### src/rtl/light_timer_pkg.sv
// Shared constants for the traffic-light timer and the light-controller FSMs:
// mode encodings and default phase/prescaler settings.
package light_timer_pkg;

    localparam logic MODE_LONG  = 1'b0;
    localparam logic MODE_SHORT = 1'b1;

    localparam int unsigned DEF_CLK_DIV = 4;
    localparam int unsigned DEF_LONG_T  = 5;
    localparam int unsigned DEF_SHORT_T = 2;
    localparam int unsigned DEF_CNT_W   = 8;

    // Ticks in a phase for the given mode.
    function automatic int unsigned phase_ticks(input logic m, input int unsigned long_t,
                                                input int unsigned short_t);
        return (m == MODE_SHORT) ? short_t : long_t;
    endfunction

endpackage

### src/rtl/light_timer_tick_gen.sv
// Prescaler for light_timer: counts 0..CLK_DIV-1 and flags the last count as a tick.
// clr restarts the count from zero so a new phase begins on a clean tick boundary.
module tick_gen
    import light_timer_pkg::*;
#(
    parameter int unsigned CLK_DIV = DEF_CLK_DIV
) (
    input  logic clk,
    input  logic rst_n,
    input  logic clr,
    output logic tick
);

    localparam int unsigned PW = (CLK_DIV > 1) ? $clog2(CLK_DIV) : 1;
    localparam logic [PW-1:0] PRE_MAX = PW'(CLK_DIV - 1);

    logic [PW-1:0] pre_q, pre_d;

    assign tick = (pre_q == PRE_MAX);

    always_comb begin
        pre_d = pre_q;
        if (clr || tick) begin
            pre_d = '0;
        end else begin
            pre_d = pre_q + 1'b1;
        end
    end

    always_ff @(posedge clk or negedge rst_n) begin
        if (!rst_n) begin
            pre_q <= '0;
        end else begin
            pre_q <= pre_d;
        end
    end

endmodule

### src/rtl/light_timer.sv
// Phase timer for the traffic-light controller: emits a one-cycle timeout pulse every
// N*CLK_DIV cycles. Optional countdown output under macro LIGHT_TIMER_REMAIN_EN.
module light_timer
    import light_timer_pkg::*;
#(
    parameter int unsigned CLK_DIV = DEF_CLK_DIV,
    parameter int unsigned LONG_T  = DEF_LONG_T,
    parameter int unsigned SHORT_T = DEF_SHORT_T,
    parameter int unsigned CNT_W   = DEF_CNT_W
) (
    input  logic             clk,
    input  logic             rst_n,
    input  logic             mode,
    output logic             timeout
`ifdef LIGHT_TIMER_REMAIN_EN
    ,
    output logic [CNT_W-1:0] remain
`endif
);

    localparam logic [CNT_W-1:0] LOAD_LONG  = CNT_W'(phase_ticks(MODE_LONG, LONG_T, SHORT_T) - 1);
    localparam logic [CNT_W-1:0] LOAD_SHORT = CNT_W'(phase_ticks(MODE_SHORT, LONG_T, SHORT_T) - 1);

    logic             mode_q;
    logic [CNT_W-1:0] cnt_q, cnt_d;
    logic             timeout_q, timeout_d;
    logic             mode_chg;
    logic             tick;
    logic [CNT_W-1:0] load_val;

    assign mode_chg = (mode != mode_q);
    // On a change mode is the new mode; otherwise mode equals mode_q, so one mux serves both.
    assign load_val = (mode == MODE_SHORT) ? LOAD_SHORT : LOAD_LONG;

    tick_gen #(
        .CLK_DIV(CLK_DIV)
    ) u_tick_gen (
        .clk  (clk),
        .rst_n(rst_n),
        .clr  (mode_chg),
        .tick (tick)
    );

    always_comb begin
        cnt_d     = cnt_q;
        timeout_d = 1'b0;
        if (mode_chg) begin
            cnt_d = load_val;
        end else if (tick) begin
            if (cnt_q != '0) begin
                cnt_d = cnt_q - 1'b1;
            end else begin
                cnt_d     = load_val;
                timeout_d = 1'b1;
            end
        end
    end

    always_ff @(posedge clk or negedge rst_n) begin
        if (!rst_n) begin
            mode_q    <= MODE_LONG;
            cnt_q     <= LOAD_LONG;
            timeout_q <= 1'b0;
        end else begin
            mode_q    <= mode;
            cnt_q     <= cnt_d;
            timeout_q <= timeout_d;
        end
    end

    assign timeout = timeout_q;

`ifdef LIGHT_TIMER_REMAIN_EN
    assign remain = cnt_q + 1'b1;
`endif

endmodule

### config.mk
export PLATFORM = ihp-sg13g2
export DESIGN_NAME = light_timer
export DESIGN_NICKNAME = d
export VERILOG_FILES = /design/src/rtl/light_timer_pkg.sv /design/src/rtl/light_timer_tick_gen.sv /design/src/rtl/light_timer.sv
export SDC_FILE = /design/constraint.sdc
export NUM_CORES = 1
export LEC_CHECK = 0
export BUFFER_PORTS_ARGS = -buffer_cell sg13g2_buf_2
export CAP_MARGIN = 40
export CORE_AREA = 18 18 81 84
export DETAILED_ROUTE_END_ITERATION = 6
export DIE_AREA = 0 0 99 102
export HOLD_SLACK_MARGIN = 0.1
export PLACE_DENSITY = 0.45
export SLEW_MARGIN = 20
export SYNTH_ARGS = -nofsm -noshare
export SYNTH_HDL_FRONTEND = slang
export SYNTH_SLANG_ARGS = --single-unit
### constraint.sdc
create_clock -name clk -period 1 [get_ports clk]
set_input_delay 0 -clock clk [delete_from_list [all_inputs] [get_ports clk]]
set_output_delay 0 -clock clk [all_outputs]
set_load 0.05 [all_outputs]
After elaboration in Yosys (flattened, before gate mapping)
Cells that the tools add are included.
{"block": "totals", "latch_bits": 0, "mem_bits_ro": 0, "ff_bits": 12, "mem_count": 0, "mem_bits_rw": 0, "elab_cells": 19}
{"block": "op_classes", "magnitude_cmp": 0, "add_sub_neg": 2, "mux": 8, "div_mod_pow": 0, "n_reduce_logical": 3, "bitwise_logic": 0, "eq_ne": 2, "n_mul": 0, "n_shift": 0}
{"op": "two-way mux 8 bit", "n": 3}
{"op": "nonzero test 8 bit", "n": 1}
{"op": "subtractor 8 x 1 -> 8 bit (second input constant)", "n": 1}
{"op": "two-way mux 1 bit", "n": 3}
{"op": "two-way mux 3 bit", "n": 1}
{"op": "adder 2 x 1 -> 2 bit (second input constant)", "n": 1}
{"op": "== test 2 bit (second input constant)", "n": 1}
{"op": "two-way mux 2 bit", "n": 1}
{"op": "nonzero test 2 bit", "n": 1}
{"op": "logical OR 1 bit", "n": 1}
{"op": "inequality test 1 bit", "n": 1}

Depth between registers and ports, before layout
Gate-level depths: netlist of the first run.
{"block": "logic_depth", "word_depth": 4, "mapped_depth": 5, "depth_no_buf": 4}

Modules after synthesis
A second synthesis of the first run with hierarchy kept.
{"block": "hier_totals", "cells_unflattened": 67, "hier_area_um2": 1104.9}
{"mod": "light_timer", "area_each_um2": 968.9, "cells_each": 61, "seq_area_each_um2": 489.9, "n_inst": 1}
{"mod": "tick_gen", "area_each_um2": 136.1, "cells_each": 6, "seq_area_each_um2": 98.0, "n_inst": 1}

Worst setup path before layout of the first run
OpenSTA, ideal clock, no wires.
{"block": "synth_path", "path_kind": "register to register", "startpoint": "register cnt_q[2]", "endpoint": "register cnt_q[2]", "stages_incl_launch_ff": 5, "setup_slack_ns": 0.136, "arrival_ns": 0.727, "cell_sequence": "dfrbpq_1 nor2b_1 nand4_1 a21o_1 a221oi_1"}
{"block": "synth_between", "elab_chain_cells": 4, "word_cells_on_any_way": 5, "classes_between": "add/sub: 1; mux: 3; reduce/logical: 1"}
{"element": "start, declared", "line_no": "light_timer.sv:25", "rtl": "logic [CNT_W-1:0] cnt_q, cnt_d;"}
{"element": "start signal, assigned", "line_no": "light_timer.sv:66", "rtl": "cnt_q <= cnt_d;"}
{"element": "subtractor 8 x 1 -> 8 bit / nonzero test 8 bit (equally long branches)", "line_no": "light_timer.sv:51, light_timer.sv:50"}
{"element": "two-way mux 8 bit *", "line_no": "light_timer.sv:50", "rtl": "if (cnt_q != '0) begin"}
{"element": "two-way mux 8 bit *", "line_no": "light_timer.sv:49", "rtl": "end else if (tick) begin"}
{"element": "two-way mux 8 bit *", "line_no": "light_timer.sv:47", "rtl": "if (mode_chg) begin"}
Every way passes the cells marked *; elsewhere a longest branch is shown, timed or not. The select of a mux whose other input is x is not followed.
A chain may end at the register's enable or synchronous reset.

Worst setup path after layout of the first run
{"block": "layout_path", "startpoint": "input mode", "endpoint": "register cnt_q[5]"}
{"block": "layout_between", "elab_chain_cells": 2, "word_cells_on_any_way": 3, "classes_between": "eq/ne: 1; mux: 1; reduce/logical: 1"}
{"element": "start, declared", "line_no": "light_timer.sv:13", "rtl": "input logic mode,"}
{"element": "inequality test 1 bit *", "line_no": "light_timer.sv:31", "rtl": "assign mode_chg = (mode != mode_q);"}
{"element": "two-way mux 8 bit / nonzero test 2 bit (equally long branches)"}
Every way passes the cells marked *; elsewhere a longest branch is shown, timed or not.

==> reports/results.ini, run 1 <==
[sta]
min_period_ns=0.966
setup_viol=0
drv_fanout=0
max_freq_ghz=1.04
hold_violations=0
slew_violations=0
setup_tns_ns=0
tightest_slew_ns=0.165
fin_skew_ns=0.00201
fin_ws_ns=0.0344
slew-limit-headroom=0.934
fin_crit_sh=0.966

[global_route]
grt_usage=0.0274
grt_pass1_vias=517
grt_antenna_before_repair=0
grt_max_degree=8
overflow=0
grt_pass1_wl_um=2870

[synthesis]
synth.distinct_cells=24
synth_seq_cells=12
netlist_instances=68
yosysSeqAreaShare=0.524
yosys_warnings=1
mappedNetlistArea_um2=1120
avgSynthCellArea_um2=16.5
synth_nets=71

[critical_path]
r2r-end=cnt_q[5]
endpoint_kind=flop
rr_startpoint=cnt_q[1]
ff2ff_path_depth=5
critPathKind=primary input to flop
rrSetupSlack_ns=0.09
crit_arrival_ns=1.02
crit_required_ns=1.06
start_kind=primary input
cp_max_fo=6

[cts]
cts_buffers=3
max-clock-path-buffers=2
clk_latency_ns=0.17
clk_transition_reported_paths_ns=0.07
cts_max_level=1
cts.sinks=12
root_buffer=buf_2
cts_tree=built

[die]
io-pin-count=4
die-area_um2=10100
die_h_um=102
taps=0
design.core.area_um2=4010
rows=17
initial_core_util=0.280
die_w_um=99

[power_and_ir_drop]
clock_power_share=0.139
total_power_mw=1.16
power_density_nw_per_um2=912
pwr-share-seq=0.664
p_int_uw=901
p_leak_nw=175
peakVddDrop_mv=2.31
p_sw_frac=0.223
p_switching_uw=259
combinationalPowerShare=0.197

[flow_run]
drv_cap=0

[placement]
dp_slack_ns=0.0289
finalWeightedCongestion=0.454
place.detailed.hpwl_um=1240
placed_area_um2=1190
io_buffer_count=3

[layout]
syn_to_final_growth_pct=13.4
final_area_um2=1270
nets=89
antennaDiodeCount=0
multi_input_area_um2=494
drive_above_1_share=0.179
num-fill-cells=275
seq_area_um2=590

[hold_path]
holdPathStages=1
hold_start=u_tick_gen.pre_q[0]
holdPathEnd=u_tick_gen.pre_q[0]
min_path_type=flop to flop

[drt]
wl_per_cell_um=20.2
remaining_drc_errors=0
drt-total-wl_um=1700
drt_iter0_drc=42
vias=521
routed_via_density=6.20
metal4_length_um=94
ant_nets=0
metal2_length_um=838
route.metal3.wl_um=762
dr.pass1.iters=4

[outcome]
status=completed

power by group through the flow:
stage | registers (mW) | logic (mW) | clock network (mW)
2_1_floorplan | 0.780 | 0.152 | 0
3_3_place_gp | 0.783 | 0.218 | 0
3_5_place_dp | 0.784 | 0.214 | 0
4_1_cts | 0.769 | 0.220 | 0.172
5_1_grt | 0.776 | 0.261 | 0.192
6_report | 0.771 | 0.229 | 0.161
metrics by stage:
step,instances,utilization,hold WS (ns)
floorplan,68,-,0.0322
global placement,78,0.298,0.128
detailed placement,78,0.298,0.131
CTS,83,0.313,0.306
global route,84,0.317,0.301
finish,84,0.317,0.304
logic make-up after synthesis:
group | after synthesis | share of synthesized area
AOI/OAI and AO/OA | 16 | 0.138
xor gates and xnor gates | 2 | 0.0259
buffers and inverters | 6 | 0.0372
and+or+nand+nor | 32 | 0.275
DFF | 12 | 0.524
synthesized netlist by cell type:
library cell  count  area share
dfrbpq_1         12        0.52
a21oi_1           7       0.057
nor2_1            7       0.045
o21ai_1           7       0.057
inv_1             5       0.024
nor2b_1           4       0.032
or2_1             4       0.032
nand3_1           2       0.016
nand4_1           2       0.019
nor3_1            2       0.016
or3_1             2       0.023
xnor2_1           2       0.026
a21o_1            1       0.011
a221oi_1          1       0.013
and2_1            1      0.0081
buf_4             1       0.013
nand2_1           1      0.0065
nand2_2           1      0.0097
nand2b_1          1      0.0081
nand3b_1          1       0.011
nor2_2            1      0.0097
nor3_2            1       0.015
or2_2             1      0.0097
or3_2             1       0.013
worst max-delay path by stage:
stage / startpoint / endpoint / slack (ns) / cells after the start
3_5_place_dp: cnt_q[3] / cnt_q[4] / 0.03 / 4
4_1_cts: cnt_q[3] / cnt_q[4] / 0.02 / 4
6_report: mode / cnt_q[5] / 0.03 / 7
3_3_place_gp: cnt_q[3] / cnt_q[4] / 0.01 / 4
5_1_grt: mode / cnt_q[4] / -0.02 / 7
2_1_floorplan: cnt_q[2] / cnt_q[2] / 0.14 / 4
state kept, by name, summed over array words and instances, names as in the netlist:
register          count
cnt_q                 8
timeout               1
u_tick_gen.pre_q      2
mode_q                1
cell type report:
| type | instances | share of cell area |
|---|---|---|
| clock buffers | 3 | 0.0214 |
| multi-input cells | 50 | 0.388 |
| inverters | 5 | 0.0214 |
| flip-flops and latches | 12 | 0.464 |
| repair buffers | 14 | 0.106 |
layer usage:
metal | global-route usage | vias up | share of wire
Metal1 | - | 273 | -
Metal2 | 0.0696 | 225 | 0.49
Metal3 | 0.0427 | 23 | 0.45
Metal4 | 0 | 0 | 0.055
Metal5 | 0 | - | 0
critical path: stages:
cell,delay (ns)
dlygate4sd3_1,0.36
buf_2,0.10
xnor2_1,0.13
and2_2,0.14
buf_4,0.09
or3_1,0.14
a21oi_1,0.07
cell usage in the layout, fill, tap and decap left out, types with 4 or more instances in the layout:
master    instances
dfrbpq_1         11
nor2_1            7
o21ai_1           7
a21oi_1           7
buf_2             7
buf_1             7
inv_1             5
nor2b_1           4
or2_1             4
repair_timing:
item | in CTS | in global routing
setup buffers | 0 | 1
setup endpoints to repair | 0 | 6
hold buffers | 2 | 0
endpoints found under the hold margin | 9 | 0
resized for setup | 0 | 3
No activity file was read; power rests on OpenSTA's default activity.
==> inputs of run 2 (changes only) <==
Settings changed: GPL_TIMING_DRIVEN set to 0.
Clock period 1 ns to 1.18 ns, I/O delays scaled along.
==> reports/results.ini, run 2 (synthesis results as in run 1) <==
[outcome]
status=completed

[global_route]
grt_max_degree=9  ; +1
overflow=0  ; unchanged
grt_pass1_vias=540  ; +4.4%
grt_antenna_before_repair=0  ; unchanged
grt_usage=0.0277  ; +0.000313
grt_pass1_wl_um=2980  ; +3.8%

[critical_path]
crit_slowest_cell=dlygate4sd3_1
rr_startpoint=cnt_q[0]
slowest_delay_ns=0.36  ; about the same
cp_max_fo=8  ; +2
endpoint_kind=flop
start_kind=primary input
critPathKind=primary input to flop
cpMostUsedCell=buf_2
crit_buf_inv=4  ; +1
crit_arrival_ns=1.12  ; +0.10 ns
critPathLaunch=mode
crit_required_ns=1.22  ; +0.16 ns
crit_family=buffers and inverters
crit_chain=dlygate4sd3_1, buf_2, xnor2_1, and2_1, buf_4, buf_2, or3_2, a21oi_1
cp.depth=8  ; +1
worstSetupEndpoint=cnt_q[1]
rrSetupSlack_ns=0.13  ; +0.04 ns
ff2ff_path_depth=4  ; -1
r2r-end=cnt_q[3]

[power_and_ir_drop]
peakVddDrop_mv=2.22  ; -3.8%
p_int_uw=749  ; -17%
combinationalPowerShare=0.176  ; -0.021
pwr-share-seq=0.682  ; +0.018
p_leak_nw=179  ; +2.6%
p_sw_frac=0.223  ; about the same
p_switching_uw=215  ; -17%
clock_power_share=0.142  ; +0.003
power_density_nw_per_um2=793  ; -13%

[sta]
tightest_slew_ns=0.287  ; +0.122 ns
slew-limit-headroom=0.886  ; -0.0485
hold_violations=0  ; unchanged
max_freq_ghz=0.926
setup_viol=0  ; unchanged
fin_skew_ns=0.000795  ; -0.00122 ns
drv_fanout=0  ; unchanged
setup_tns_ns=0  ; unchanged
grt_setup_unrepaired=false
fin_crit_sh=0.915
slew_violations=0  ; unchanged
min_period_ns=1.08

[layout]
syn_to_final_growth_pct=8.41
top_register=cnt_q
final_area_um2=1220  ; -4.4%
antennaDiodeCount=0  ; unchanged
largest_register_ffs=8  ; unchanged
drive_above_1_share=0.167  ; -0.0119
final_common_cell=dfrbpq_1
nets=83  ; -6.7%
layout_common_cells=dfrbpq_1, nor2_1, o21ai_1, a21oi_1, buf_2
num-fill-cells=271  ; -1.5%
multi_input_area_um2=492  ; -0.37%
top_regs=cnt_q: 8 flops, u_tick_gen.pre_q: 2 flops
seq_area_um2=588  ; -0.31%

[cts]
cts_buffers=3  ; unchanged
cts_max_level=1  ; unchanged
clk_latency_ns=0.17  ; about the same
max-clock-path-buffers=2  ; unchanged
root_buffer=buf_2
clk_transition_reported_paths_ns=0.07  ; about the same
cts_tree=built
cts.sinks=12  ; unchanged

[drt]
drt_iter0_drc=27  ; -36%
wl_per_cell_um=21.6  ; +6.8%
dr.pass1.iters=3  ; -1
route.metal3.wl_um=774  ; +1.6%
routed_via_density=6.06  ; -2.2%
drt-total-wl_um=1680  ; -0.83%
metal2_length_um=907  ; +8.2%
ant_nets=0  ; unchanged
metal4_length_um=0  ; -100%
remaining_drc_errors=0  ; unchanged
top_layer_used=Metal3
vias=473  ; -9.2%

[die]
rows=17  ; unchanged
die_h_um=102  ; unchanged
taps=0  ; unchanged
initial_core_util=0.280  ; unchanged
io-pin-count=4  ; unchanged
die-area_um2=10100  ; unchanged
design.core.area_um2=4010  ; unchanged
die_w_um=99  ; unchanged

[hold_path]
min_path_type=primary input to asynchronous set/reset pin

[flow_run]
drv_cap=0  ; unchanged

[placement]
finalWeightedCongestion=0.453  ; -0.22%
io_buffer_count=3  ; unchanged
placed_area_um2=1170  ; -2.0%
place.detailed.hpwl_um=1290  ; +3.9%

[run 2: routing by layer]
| metal | GRT usage | up-vias |
|---|---|---|
| Metal1 | - | 265 |
| Metal2 | 0.0672 | 208 |
| Metal5 | 0 | - |
| Metal4 | 0 | 0 |
| Metal3 | 0.0457 | 0 |
[run 2: worst min path at each step]
stage,endpoint
2_1_floorplan,mode_q
3_3_place_gp,mode_q
3_5_place_dp,mode_q
4_1_cts,timeout
5_1_grt,cnt_q[4]
6_report,timeout
[run 2: power groups by stage]
stage                     Combinational, mW  Clock [mW]  Sequential [mW]
after floorplan                       0.129           0            0.661
final                                 0.170       0.137            0.658
after global placement                0.164           0            0.669
after detailed placement              0.166           0            0.670
after global routing                  0.197       0.156            0.662
after CTS                             0.170       0.140            0.658
[run 2: final cells by class]
cell class	count	share of cell area
plain buffers	1	0.0119
repair buffers	7	0.0552
multi-input cells	50	0.404
flip-flops and latches	12	0.484
clock buffers	3	0.0224
inverters	5	0.0224
[run 2: repair_timing]
action,CTS,global route
endpoints found under the hold margin,3,0
hold buffers,1,0
resized for setup,0,1
endpoints found under the setup margin,0,4
setup buffers,0,0
[run 2: per-stage QoR]
step / total power, mW / std cells / hold slack (ns) / worst slack, ns / util
floorplan: 0.790 / 68 / 0.0322 / 0.316 / -
global placement: 0.834 / 71 / 0.127 / 0.108 / 0.286
detailed placement: 0.837 / 74 / 0.131 / 0.0957 / 0.292
CTS: 0.968 / 78 / 0.153 / 0.0570 / 0.303
global route: 1.01 / 78 / 0.155 / 0.00946 / 0.303
finish: 0.965 / 78 / 0.153 / 0.0999 / 0.303
